==> config.mk <==
export PLATFORM = asap7
export DESIGN_NAME = enigma_resp_tx
export DESIGN_NICKNAME = d
export VERILOG_FILES = /design/src/rtl/enigma_pkg.sv /design/src/rtl/uart_tx_serializer.sv /design/src/rtl/enigma_resp_tx.sv
export SDC_FILE = /design/constraint.sdc
export NUM_CORES = 1
export LEC_CHECK = 0
export ABC_CLOCK_PERIOD_IN_PS = 688
export BUFFER_PORTS_ARGS = -buffer_cell BUFx2_ASAP7_75t_R
export CAP_MARGIN = 20
export CORE_UTILIZATION = 35
export CORNER = BC
export CTS_CLUSTER_SIZE = 8
export DETAILED_ROUTE_END_ITERATION = 6
export HOLD_SLACK_MARGIN = 12.0
export SLEW_MARGIN = 20
export SYNTH_ARGS = -nofsm -noshare
export SYNTH_HDL_FRONTEND = slang
export SYNTH_SLANG_ARGS = --single-unit
==> constraint.sdc <==
# times in ps, capacitances in fF
create_clock -name clk -period 688 [get_ports clk]
set_input_delay 206.4 -clock clk [delete_from_list [all_inputs] [get_ports clk]]
set_output_delay 206.4 -clock clk [all_outputs]
set_load 2 [all_outputs]
==> src/rtl/enigma_pkg.sv <==
`default_nettype none
// ============================================================================
// Module      : enigma_pkg
// Description : Shared encodings and constants for the Enigma I UART command
//               interface: request types, message lengths, ASCII control
//               characters and the default UART bit period.
// Revision    : 1.0 - initial release
// ============================================================================
package enigma_pkg;

  // Request type encodings on msg_id
  localparam logic [1:0] MSG_BANNER = 2'd0;
  localparam logic [1:0] MSG_OK     = 2'd1;
  localparam logic [1:0] MSG_ERR    = 2'd2;
  localparam logic [1:0] MSG_CHAR   = 2'd3;

  // Message lengths in bytes (5 bits so that 16 fits)
  localparam logic [4:0] LEN_BANNER = 5'd16;
  localparam logic [4:0] LEN_OK     = 5'd4;
  localparam logic [4:0] LEN_ERR    = 5'd5;
  localparam logic [4:0] LEN_CHAR   = 5'd1;

  // ASCII constants
  localparam logic [7:0] ASCII_CR = 8'h0D;
  localparam logic [7:0] ASCII_LF = 8'h0A;
  localparam logic [7:0] ASCII_SP = 8'h20;

  // 12 MHz / 115200 baud
  localparam int CLKS_PER_BIT_DEFAULT = 104;

  // Response transmitter states
  typedef enum logic [1:0] {
    ST_IDLE = 2'd0,
    ST_LOAD = 2'd1,
    ST_SEND = 2'd2
  } tx_state_t;

  // Base length of a message, before any optional trailing space
  function automatic logic [4:0] msg_len(input logic [1:0] id);
    case (id)
      MSG_BANNER: msg_len = LEN_BANNER;
      MSG_OK:     msg_len = LEN_OK;
      MSG_ERR:    msg_len = LEN_ERR;
      default:    msg_len = LEN_CHAR;
    endcase
  endfunction

endpackage
`default_nettype wire

==> src/rtl/uart_tx_serializer.sv <==
`default_nettype none
// ============================================================================
// Module      : uart_tx_serializer
// Description : 8N1 UART byte transmitter, LSB first. A start pulse while idle
//               launches one frame; done is high during the final clock of
//               the stop bit so the caller can chain the next byte with
//               minimal idle time.
// Revision    : 1.0 - initial release
// ============================================================================
module uart_tx_serializer
  import enigma_pkg::*;
#(
  parameter int CLKS_PER_BIT = CLKS_PER_BIT_DEFAULT
) (
  input  logic       clk,
  input  logic       rst_n,
  input  logic       start,
  input  logic [7:0] data,
  output logic       tx,
  output logic       done
);

  localparam int              BAUD_W    = (CLKS_PER_BIT > 1) ? $clog2(CLKS_PER_BIT) : 1;
  localparam logic [BAUD_W-1:0] BAUD_LAST = BAUD_W'(CLKS_PER_BIT - 1);
  localparam logic [3:0]      BIT_STOP  = 4'd9;

  logic              r_active;
  logic [BAUD_W-1:0] r_baud;
  logic [3:0]        r_bit;     // 0 = start, 1..8 = data, 9 = stop
  logic [7:0]        r_shift;   // remaining data bits, refilled with 1s
  logic              r_tx;

  // Frame sequencer: baud counter paces bits, shift register supplies data
  // and naturally yields the stop-bit 1 after the eighth shift.
  always_ff @(posedge clk) begin
    if (!rst_n) begin
      r_active <= 1'b0;
      r_baud   <= '0;
      r_bit    <= '0;
      r_shift  <= '0;
      r_tx     <= 1'b1;
    end else if (!r_active) begin
      if (start) begin
        r_active <= 1'b1;
        r_baud   <= '0;
        r_bit    <= '0;
        r_shift  <= data;
        r_tx     <= 1'b0;
      end
    end else if (r_baud == BAUD_LAST) begin
      r_baud <= '0;
      if (r_bit == BIT_STOP) begin
        r_active <= 1'b0;
        r_bit    <= '0;
      end else begin
        r_bit   <= r_bit + 4'd1;
        r_tx    <= r_shift[0];
        r_shift <= {1'b1, r_shift[7:1]};
      end
    end else begin
      r_baud <= r_baud + 1'b1;
    end
  end

  assign tx   = r_tx;
  assign done = r_active && (r_bit == BIT_STOP) && (r_baud == BAUD_LAST);

endmodule
`default_nettype wire

==> src/rtl/enigma_resp_tx.sv <==
`default_nettype none
// ============================================================================
// Module      : enigma_resp_tx
// Description : Response transmitter for the Enigma I UART command interface.
//               Accepts one request (BANNER / OK / ERR / CHAR), expands it
//               from a constant byte table and serialises it as 8N1.
//               Optional macro RESP_GROUP5_EN appends a space after every
//               fifth consecutive CHAR message.
// Revision    : 1.0 - initial release
// ============================================================================
module enigma_resp_tx
  import enigma_pkg::*;
#(
  parameter int CLKS_PER_BIT = CLKS_PER_BIT_DEFAULT
) (
  input  logic       clk,
  input  logic       rst_n,
  input  logic       msg_valid,
  input  logic [1:0] msg_id,
  input  logic [7:0] msg_char,
  output logic       msg_ready,
  output logic       busy,
  output logic       uart_tx
);

  tx_state_t  r_state;
  tx_state_t  w_state_nxt;
  logic       r_up;         // low for the reset cycles, keeps msg_ready low
  logic [1:0] r_id;
  logic [7:0] r_char;
  logic [3:0] r_byte_idx;
  logic       r_start;
  logic [7:0] r_byte;
  logic       w_accept;
  logic       w_done;
  logic       w_last;
  logic [4:0] w_len;

  // Constant message table addressed by {msg_id, byte_idx}
  function automatic logic [7:0] table_byte(input logic [5:0] addr, input logic [7:0] ch);
    case (addr)
      6'h00: table_byte = "E";
      6'h01: table_byte = "N";
      6'h02: table_byte = "I";
      6'h03: table_byte = "G";
      6'h04: table_byte = "M";
      6'h05: table_byte = "A";
      6'h06: table_byte = " ";
      6'h07: table_byte = "I";
      6'h08: table_byte = " ";
      6'h09: table_byte = "R";
      6'h0A: table_byte = "E";
      6'h0B: table_byte = "A";
      6'h0C: table_byte = "D";
      6'h0D: table_byte = "Y";
      6'h0E: table_byte = ASCII_CR;
      6'h0F: table_byte = ASCII_LF;
      6'h10: table_byte = "O";
      6'h11: table_byte = "K";
      6'h12: table_byte = ASCII_CR;
      6'h13: table_byte = ASCII_LF;
      6'h20: table_byte = "E";
      6'h21: table_byte = "R";
      6'h22: table_byte = "R";
      6'h23: table_byte = ASCII_CR;
      6'h24: table_byte = ASCII_LF;
      6'h30: table_byte = ch;
      6'h31: table_byte = ASCII_SP;
      default: table_byte = 8'hFF;
    endcase
  endfunction

  assign w_accept  = msg_valid && msg_ready;
  assign msg_ready = r_up && (r_state == ST_IDLE);
  assign busy      = (r_state != ST_IDLE);
  assign w_last    = ({1'b0, r_byte_idx} == (w_len - 5'd1));

`ifdef RESP_GROUP5_EN
  logic [2:0] r_group;   // CHAR messages since the last appended space
  logic       r_append;  // current CHAR message carries a trailing space

  // Group counter: every fifth consecutive CHAR gets a trailing space
  always_ff @(posedge clk) begin
    if (!rst_n) begin
      r_group  <= '0;
      r_append <= 1'b0;
    end else if (w_accept) begin
      if (msg_id == MSG_CHAR) begin
        if (r_group == 3'd4) begin
          r_group  <= '0;
          r_append <= 1'b1;
        end else begin
          r_group  <= r_group + 3'd1;
          r_append <= 1'b0;
        end
      end else begin
        r_group  <= '0;
        r_append <= 1'b0;
      end
    end
  end

  assign w_len = ((r_id == MSG_CHAR) && r_append) ? 5'd2 : msg_len(r_id);
`else
  assign w_len = msg_len(r_id);
`endif

  // FSM state register
  always_ff @(posedge clk) begin
    if (!rst_n) begin
      r_state <= ST_IDLE;
    end else begin
      r_state <= w_state_nxt;
    end
  end

  // FSM next-state logic
  always_comb begin
    w_state_nxt = r_state;
    case (r_state)
      ST_IDLE: if (w_accept) w_state_nxt = ST_LOAD;
      ST_LOAD: w_state_nxt = ST_SEND;
      ST_SEND: if (w_done) w_state_nxt = w_last ? ST_IDLE : ST_LOAD;
      default: w_state_nxt = ST_IDLE;
    endcase
  end

  // Request latch, byte index and registered byte/start handoff to serialiser
  always_ff @(posedge clk) begin
    if (!rst_n) begin
      r_up       <= 1'b0;
      r_id       <= MSG_BANNER;
      r_char     <= '0;
      r_byte_idx <= '0;
      r_start    <= 1'b0;
      r_byte     <= '0;
    end else begin
      r_up    <= 1'b1;
      r_start <= (r_state == ST_LOAD);
      if (r_state == ST_LOAD) begin
        r_byte <= table_byte({r_id, r_byte_idx}, r_char);
      end
      if (w_accept) begin
        r_id       <= msg_id;
        r_char     <= msg_char;
        r_byte_idx <= '0;
      end else if ((r_state == ST_SEND) && w_done && !w_last) begin
        r_byte_idx <= r_byte_idx + 4'd1;
      end
    end
  end

  uart_tx_serializer #(
    .CLKS_PER_BIT(CLKS_PER_BIT)
  ) u_ser (
    .clk   (clk),
    .rst_n (rst_n),
    .start (r_start),
    .data  (r_byte),
    .tx    (uart_tx),
    .done  (w_done)
  );

endmodule
`default_nettype wire

==> impl_metrics.json, run 1 <==
{
  "wl_m2_um": 321,
  "setup_tns_ps": 0,
  "htreeDepth": 2,
  "die-area_sq_um": 164,
  "gp_congestion": 0.506,
  "postPlaceCellArea_sq_um": 42.3,
  "nNetsFinal": 352,
  "p_leak_nw": 27.9,
  "grt_max_degree": 47,
  "status": "complete, no violations",
  "fin_util": 0.382,
  "avgSynthCellArea_sq_um": 0.119,
  "final_area_sq_um": 43.2,
  "fillers": 583,
  "drtIter0Drc": 69,
  "cp.required_ps": 482,
  "tritoncts.num_buffers": 5,
  "firstDrtPassIters": 4,
  "slew_headroom": 0.573,
  "period_share": 0.540,
  "ys.warnings.count": 1,
  "switching_share": 0.260,
  "postCtsHoldBufs": 0,
  "clock_tree.root_cell": "BUFx4",
  "wl_per_cell_um": 1.86,
  "dpl.hpwl_um": 553,
  "num_vias": 2984,
  "max_freq_ghz": 2.69,
  "syn_to_final_growth_pct": 5.74,
  "n_antenna_cell": 0,
  "min_path_type": "reg -> reg",
  "post_cts_resized": 0,
  "avgViaCountPerCell": 7.14,
  "hold_viol": 0,
  "synthArstFlopShare": 0,
  "path_class": "reg -> out",
  "ir_worst_vdd_mv": 1.42,
  "cts.sinks": 47,
  "synthFlopType": "DFFHQNx1",
  "power.internal_mw": 0.160,
  "syn-cell-area_sq_um": 40.9,
  "crit_arrival_ps": 165,
  "start_util": 0.361,
  "multi_input_area_sq_um": 23.7,
  "synth-seq-cells": 47,
  "layout-drive-gt1-share": 0.332,
  "clk_latency_ps": 43,
  "finalWorstSetupSlack_ps": 316,
  "cts_tree": "done",
  "grt_first_pass_wirelength_um": 1280,
  "setup_viol_count_final": 0,
  "ys_seq_area_frac": 0.335,
  "finalMaxSlewViolations": 0,
  "pin_count": 16,
  "p_clk_frac": 0.296,
  "ys_types": 30,
  "syn-num-nets": 355,
  "m4_length_um": 53,
  "post-cts-setup-buffer-count": 0,
  "grt_use_total": 0.0588,
  "end_kind": "output port",
  "clk_transition_reported_paths_ps": 19,
  "power_switching_mw": 0.0562,
  "rsz0062_at_grt": "false",
  "syn_inst": 342,
  "power.density_nw_per_um2": 5000,
  "wl_m3_um": 391,
  "fp.dieW_um": 12.8,
  "grt-ovfl-total": 0,
  "core_sq_um": 113,
  "num_rows": 39,
  "grt_pass1_vias": 2621,
  "post-route-min-period_ps": 372,
  "synth_top_area_share": 0.335,
  "drc": 0,
  "portBuffers": 15,
  "tightest_slew_ps": 137,
  "pwr-share-seq": 0.538,
  "synth_top_area_cell": "DFFHQNx1",
  "ff_latch_area_sq_um": 13.7,
  "crit_path_max_fanout": 10,
  "drv_cap": 0,
  "ant_nets": 0,
  "p_comb_frac": 0.167,
  "synth.area.top_cells": "DFFHQNx1 (34%), OA211x2 (10%), AND3x1 (6.0%)",
  "dieHeight_um": 12.8,
  "routed_wl_um": 777,
  "skew_ps": 2.79,
  "dpl_worst_slack_ps": 363,
  "start_kind": "flip-flop",
  "clock_path_buffers": 2
}
per-stage QoR:
| step | hold WS, ps | std cells | power [mW] |
|---|---|---|---|
| final | 35.4 | 418 | 0.216 |
| after global placement | 35.0 | 410 | 0.156 |
| after detailed placement | 35.3 | 410 | 0.156 |
| after floorplan | 34.0 | 342 | 0.152 |
| after global routing | 37.2 | 418 | 0.222 |
| after CTS | 35.5 | 418 | 0.217 |
layer usage:
metal | GRT usage | part of all wire
M5 | 0.0108 | 0.014
M4 | 0.0148 | 0.068
M6 | 0 | 0
M7 | 0 | 0
M3 | 0.121 | 0.50
M2 | 0.138 | 0.41
flip-flops by register name, indices dropped and copies added, names as in the netlist:
name            count
r_byte              8
r_char              8
u_ser.r_shift       8
u_ser.r_baud        7
r_byte_idx          4
u_ser.r_bit         4
r_id                2
r_state             2
r_start             1
r_up                1
u_ser.r_active      1
u_ser.tx            1
final timing paths:
| kind | cells after the start | endpoint | start | slack (ps) |
|---|---|---|---|---|
| max | 3 | msg_ready | r_state[1]$_SDFFE_PN0P_ | 316 |
| min | 1 | u_ser.tx$_SDFFE_PN1P_ | u_ser.tx$_SDFFE_PN1P_ | 35 |
| max reg2reg | 6 | u_ser.r_shift[2]$_SDFFE_PN0P_ | u_ser.r_active$_SDFF_PN0_ | 404 |
| min reg2reg | 1 | u_ser.tx$_SDFFE_PN1P_ | u_ser.tx$_SDFFE_PN1P_ | 35 |
cell type report:
class / instances / share of cell area
multi-input combinational: 234 / 0.548
sequential: 47 / 0.317
tap: 78 / 0.0526
timing repair buffer: 15 / 0.0253
clock buffer: 8 / 0.0206
inverter: 36 / 0.0364
critical path, stage by stage (launching register included):
cell      delay (ps)
DFFHQNx1          50
NAND2x1           19
NOR2x1            27
BUFx2             25
synthesized netlist by cell type (4+ instances only):
| cell type | n |
|---|---|
| OR2x2 | 4 |
| AO32x1 | 8 |
| NOR2x1 | 13 |
| AND2x2 | 19 |
| OR3x1 | 10 |
| BUFx2 | 23 |
| AND4x1 | 9 |
| AND3x1 | 28 |
| XOR2x2 | 4 |
| OA211x2 | 36 |
| AO21x1 | 23 |
| NAND2x1 | 28 |
| OA21x2 | 22 |
| INVx1 | 36 |
| DFFHQNx1 | 47 |
| OR4x1 | 7 |
cells in the final DEF, fill, tap and decap left out, types with 2 or more instances in the layout:
master,synthesis,routed
AOI21x1,3,3
INVx1,36,36
OR3x1,10,10
AO32x1,8,8
OA21x2,22,22
NOR2x1,13,13
DFFHQNx1,47,47
AND2x2,19,19
OR4x1,7,7
OAI22x1,2,2
OR2x2,4,4
XNOR2x2,3,3
BUFx2,23,17
AND3x1,28,28
OA211x2,36,36
BUFx4,0,5
AND4x1,9,9
AO21x1,23,23
OR5x1,3,3
NAND2x1,28,28
XOR2x2,4,4
OAI21x1,3,3
AO221x1,3,3
power by group through the flow:
| stage | combinational [mW] | sequential [mW] | clock [mW] |
|---|---|---|---|
| 2_1_floorplan | 0.0348 | 0.117 | 0 |
| 3_3_place_gp | 0.0360 | 0.120 | 0 |
| 3_5_place_dp | 0.0361 | 0.120 | 0 |
| 4_1_cts | 0.0362 | 0.116 | 0.0649 |
| 5_1_grt | 0.0380 | 0.117 | 0.0676 |
| 6_report | 0.0360 | 0.116 | 0.0638 |
kinds of logic (layout without fill, tap and decap cells):
family,Yosys count,count (layout),share of synthesized area
fa+ha+maj,1,1,0.00321
xor+xnor,8,8,0.0318
buf+inv,61,59,0.0853
simple gates,124,124,0.276
flops,47,47,0.335
compound gates,101,101,0.268
No activity file was read; power rests on OpenSTA's default activity.
==> run 2, diff against run 1 <==
--- a/config.mk
+++ b/config.mk
@@ -5,7 +5,7 @@
 export SDC_FILE = /design/constraint.sdc
 export NUM_CORES = 1
 export LEC_CHECK = 0
-export ABC_CLOCK_PERIOD_IN_PS = 688
+export ABC_CLOCK_PERIOD_IN_PS = 310
 export BUFFER_PORTS_ARGS = -buffer_cell BUFx2_ASAP7_75t_R
 export CAP_MARGIN = 20
 export CORE_UTILIZATION = 35
==> constraint.sdc (replaced) <==
# times in ps, capacitances in fF
create_clock -name clk -period 310 [get_ports clk]
set_input_delay 93 -clock clk [delete_from_list [all_inputs] [get_ports clk]]
set_output_delay 93 -clock clk [all_outputs]
set_load 2 [all_outputs]
==> run 2 against run 1 <==
Power increased by 140%. Non-clock buffer count increased by 7. Die area unchanged. Sequential power increased by 120%.
==> impl_metrics.json, run 2 (synthesis results as in run 1) <==
{
  "status": "complete, no violations",
  "grt_use_total": 0.0596,
  "gp_congestion": 0.503,
  "pin_count": 16,
  "grt_first_pass_wirelength_um": 1280,
  "htreeDepth": 2,
  "p_clk_frac": 0.341,
  "end_kind": "output port",
  "firstDrtPassIters": 3,
  "post-route-min-period_ps": 268,
  "wl_per_cell_um": 1.85,
  "post-cts-setup-buffer-count": 0,
  "skew_ps": 3.28,
  "clk_latency_ps": 45,
  "setup_tns_ps": 0,
  "nNetsFinal": 359,
  "path_class": "reg -> out",
  "die-area_sq_um": 164,
  "max_freq_ghz": 3.73,
  "ant_nets": 0,
  "dieHeight_um": 12.8,
  "clock_tree.root_cell": "BUFx4",
  "finalPower_mw": 0.515,
  "syn_to_final_growth_pct": 8.06,
  "power_switching_mw": 0.136,
  "avgViaCountPerCell": 7.05,
  "cts_tree": "done",
  "max_stage_delay_ps": 51,
  "hold_viol": 0,
  "crit_arrival_ps": 175,
  "drtIter0Drc": 103,
  "core_sq_um": 113,
  "m2_usage": 0.136,
  "p_leak_nw": 29.3,
  "crit_chain": "NAND2x1 -> NOR2x1 -> BUFx2",
  "layout-drive-gt1-share": 0.346,
  "min_path_type": "reg -> reg",
  "dpl.hpwl_um": 548,
  "start_kind": "flip-flop",
  "ir_worst_vdd_mv": 3.43,
  "crit_path_max_fanout": 10,
  "setup_viol_count_final": 0,
  "num_rows": 39,
  "period_share": 0.865,
  "finalWorstSetupSlack_ps": 41.9,
  "tightest_slew_ps": 123,
  "grt_util_m3": 0.118,
  "num_vias": 2997,
  "start_util": 0.361,
  "drv_cap": 0,
  "grtUsagem4": 0.0189,
  "layout_common_cells": "DFFHQNx1 (47), INVx1 (36), OA211x2 (36), NAND2x1 (28), AND3x1 (28)",
  "postCtsHoldBufs": 0,
  "fp.dieW_um": 12.8,
  "tritoncts.num_buffers": 5,
  "drc": 0,
  "largestRegisters": "r_byte x8, r_char x8, u_ser.r_shift x8",
  "switching_share": 0.265,
  "dpl_worst_slack_ps": 63.0,
  "power.internal_mw": 0.378,
  "top_usage_layer": "M2",
  "cp.required_ps": 217,
  "clk_transition_reported_paths_ps": 22,
  "rsz0062_at_grt": "false",
  "power.density_nw_per_um2": 11700,
  "cpMaxStageDelayCell": "DFFHQNx1",
  "pwr-share-seq": 0.493,
  "finalMaxSlewViolations": 0,
  "portBuffers": 15,
  "routed_wl_um": 786,
  "grt_pass1_vias": 2745,
  "n_antenna_cell": 0,
  "post_cts_resized": 0,
  "final_area_sq_um": 44.2,
  "slew_headroom": 0.614,
  "layout_commonest_cell": "DFFHQNx1",
  "holdWs_ps": 35.9,
  "cts.sinks": 47,
  "postPlaceCellArea_sq_um": 43.0,
  "p_comb_frac": 0.166,
  "fillers": 563,
  "clock_path_buffers": 2,
  "grt_max_degree": 47,
  "grt-ovfl-total": 0
}
run 2: changes by cell type in the layout (fill, tap and decap cells not counted), sizes merged:
cell | previous run | this run
BUF | 23 | 29
INV | 36 | 37
run 2: final timing paths:
| check | cells past startpoint | slack, ps | start | to |
|---|---|---|---|---|
| worst max register to register | 6 | 62 | u_ser.r_baud[0]$_SDFFE_PN0P_ | u_ser.r_shift[6]$_SDFFE_PN0P_ |
| worst min register to register | 1 | 36 | u_ser.tx$_SDFFE_PN1P_ | u_ser.tx$_SDFFE_PN1P_ |
| worst max-delay path | 3 | 42 | r_state[1]$_SDFFE_PN0P_ | msg_ready |
| worst min-delay path | 1 | 36 | u_ser.tx$_SDFFE_PN1P_ | u_ser.tx$_SDFFE_PN1P_ |
run 2: cell type report:
cell class	count	area, sq um	share of cell area
Clock inverter	1	0.102	0.00231
Clock buffer	7	1.06	0.0241
Multi-Input combinational cell	234	23.7	0.536
Timing Repair Buffer	22	1.76	0.0399
Sequential cell	47	13.7	0.310
Tap cell	78	2.27	0.0515
Inverter	36	1.57	0.0357
run 2: worst max-delay path: cells and delay by family, from the launching register on:
kind,cells,cell delay (ps)
flops,1,51
buf+inv,1,27
simple gates,2,47
run 2: per-layer routing:
| metal | vias to the layer above | wire [um] |
|---|---|---|
| M1 | 1218 | - |
| M2 | 1651 | 333 |
| M3 | 107 | 384 |
| M4 | 21 | 47 |
| M5 | 0 | 21 |
| M6 | 0 | 0 |
| M7 | - | 0 |
run 2: metrics by stage:
step | std cells | utilization
after CTS | 425 | 0.390
after floorplan | 342 | -
final | 425 | 0.390
after global placement | 417 | 0.380
after detailed placement | 417 | 0.380
after global routing | 425 | 0.390
run 2: power groups by stage:
stage / Sequential, mW / Combinational, mW / Clock (mW)
final: 0.254 / 0.0856 / 0.176
after global routing: 0.254 / 0.0903 / 0.184
after CTS: 0.254 / 0.0859 / 0.178
after detailed placement: 0.263 / 0.0857 / 0
after global placement: 0.263 / 0.0854 / 0
after floorplan: 0.260 / 0.0772 / 0
==> run 3, diff against run 2 <==
--- a/config.mk
+++ b/config.mk
@@ -13,6 +13,7 @@
 export CTS_CLUSTER_SIZE = 8
 export DETAILED_ROUTE_END_ITERATION = 6
 export HOLD_SLACK_MARGIN = 12.0
+export PLACE_DENSITY = 0.66
 export SLEW_MARGIN = 20
 export SYNTH_ARGS = -nofsm -noshare
 export SYNTH_HDL_FRONTEND = slang
==> run 3 against run 2 <==
Die area unchanged. First-iteration DRC count decreased by 9.7%. Wire length decreased by 1.4%. Highest routed layer unchanged. Largest cell class unchanged. Via count decreased by 0.77%. Clock skew decreased by 0.71 ps. Flip-flop and latch count unchanged.
==> impl_metrics.json, run 3 (synthesis results as in run 1) <==
{
  "fp.dieW_um": 12.8,
  "pin_count": 16,
  "regToRegSetupSlack_ps": 64,
  "setup_viol_count_final": 0,
  "drc": 0,
  "switching_share": 0.269,
  "p_leak_nw": 29.0,
  "max_freq_ghz": 3.78,
  "rsz0062_at_grt": "false",
  "fin_util": 0.388,
  "post-cts-setup-buffer-count": 0,
  "p_clk_frac": 0.304,
  "period_share": 0.853,
  "hold_viol": 0,
  "cpMaxStageDelayCell": "DFFHQNx1",
  "grt_max_degree": 47,
  "wl_per_cell_um": 1.82,
  "die-area_sq_um": 164,
  "layout_commonest_cell": "DFFHQNx1",
  "routed_wl_um": 775,
  "num_vias": 2974,
  "pwr-share-seq": 0.517,
  "dpl.hpwl_um": 552,
  "num_rows": 39,
  "cp.required_ps": 217,
  "power_switching_mw": 0.131,
  "post-route-min-period_ps": 265,
  "grt_first_pass_wirelength_um": 1280,
  "tightest_slew_ps": 117,
  "min_path_type": "reg -> reg",
  "syn_to_final_growth_pct": 7.49,
  "gp_congestion": 0.504,
  "setup_tns_ps": 0,
  "start_util": 0.361,
  "tritoncts.num_buffers": 5,
  "layout-drive-gt1-share": 0.346,
  "grt_use_total": 0.0587,
  "status": "complete, no violations",
  "layout_common_cells": "DFFHQNx1 (47), INVx1 (36), OA211x2 (36), NAND2x1 (28), AND3x1 (28)",
  "avgViaCountPerCell": 7.00,
  "ant_nets": 0,
  "clock_tree.root_cell": "BUFx4",
  "grt-ovfl-total": 0,
  "start_kind": "flip-flop",
  "skew_ps": 2.56,
  "final_area_sq_um": 43.9,
  "power.density_nw_per_um2": 11100,
  "finalPower_mw": 0.488,
  "crit_path_max_fanout": 10,
  "power.internal_mw": 0.356,
  "p_comb_frac": 0.179,
  "grt_pass1_vias": 2779,
  "max_stage_delay_ps": 50,
  "postPlaceCellArea_sq_um": 43.0,
  "clk_latency_ps": 44,
  "crit_arrival_ps": 172,
  "dieHeight_um": 12.8,
  "clock_path_buffers": 2,
  "firstDrtPassIters": 4,
  "slew_headroom": 0.633,
  "path_class": "reg -> out",
  "post_cts_resized": 0,
  "crit_chain": "NAND2x1 -> NOR2x1 -> BUFx2",
  "portBuffers": 15,
  "ir_worst_vdd_mv": 3.48,
  "cts.sinks": 47,
  "end_kind": "output port",
  "htreeDepth": 2,
  "drtIter0Drc": 93,
  "nNetsFinal": 359,
  "n_antenna_cell": 0,
  "clk_transition_reported_paths_ps": 20,
  "finalMaxSlewViolations": 0,
  "core_sq_um": 113,
  "largestRegisters": "r_byte x8, r_char x8, u_ser.r_shift x8",
  "postCtsHoldBufs": 0,
  "fillers": 553,
  "drv_cap": 0,
  "cts_tree": "done"
}
run 3: cell count changes in the layout (fill, tap and decap cells not counted):
cell,previous run,this run
INVx3,0,1
INVx5,1,0
BUFx12,0,1
BUFx24,1,0
run 3: path summary, 6_finish.rpt:
check                               start                       endpoint  cells past startpoint
min reg2reg         u_ser.tx$_SDFFE_PN1P_          u_ser.tx$_SDFFE_PN1P_                      1
min                 u_ser.tx$_SDFFE_PN1P_          u_ser.tx$_SDFFE_PN1P_                      1
max               r_state[1]$_SDFFE_PN0P_                      msg_ready                      3
max reg2reg  u_ser.r_baud[0]$_SDFFE_PN0P_  u_ser.r_shift[2]$_SDFFE_PN0P_                      6
run 3: worst max-delay path: cells and delay by family, from the launching register on:
family | cells | cell delay, ps
AND/OR/NAND/NOR | 2 | 47
buffers and inverters | 1 | 27
flip-flops | 1 | 50
run 3: power by group through the flow:
stage               sequential, mW  clock [mW]  combinational, mW
global route                 0.253       0.157             0.0914
CTS                          0.252       0.150             0.0875
detailed placement           0.261           0             0.0872
floorplan                    0.260           0             0.0772
global placement             0.261           0             0.0865
finish                       0.252       0.148             0.0872
run 3: area by class of cell:
class | count | area, sq um | share of cell area
multi-input combinational | 234 | 23.7 | 0.539
sequential | 47 | 13.7 | 0.312
tap | 78 | 2.27 | 0.0518
timing repair buffer | 22 | 1.76 | 0.0402
inverter | 36 | 1.57 | 0.0358
clock buffer | 7 | 0.860 | 0.0196
clock inverter | 1 | 0.0729 | 0.00166
run 3: through the flow:
stage / std cells / worst slack, ps / hold WS (ps)
after global routing: 425 / 36.8 / 37.0
after CTS: 425 / 44.0 / 35.5
final: 425 / 45.4 / 35.3
after floorplan: 342 / 78.3 / 34.0
after detailed placement: 417 / 63.0 / 35.4
after global placement: 417 / 67.4 / 36.0
run 3: metal layers:
layer / vias up / wire, um / global-route usage / share of wire
M5: 0 / 19 / 0.0168 / 0.025
M4: 20 / 51 / 0.0141 / 0.066
M7: - / 0 / 0 / 0
M3: 143 / 385 / 0.118 / 0.50
M1: 1218 / - / - / -
M6: 0 / 0 / 0 / 0
M2: 1593 / 320 / 0.136 / 0.41
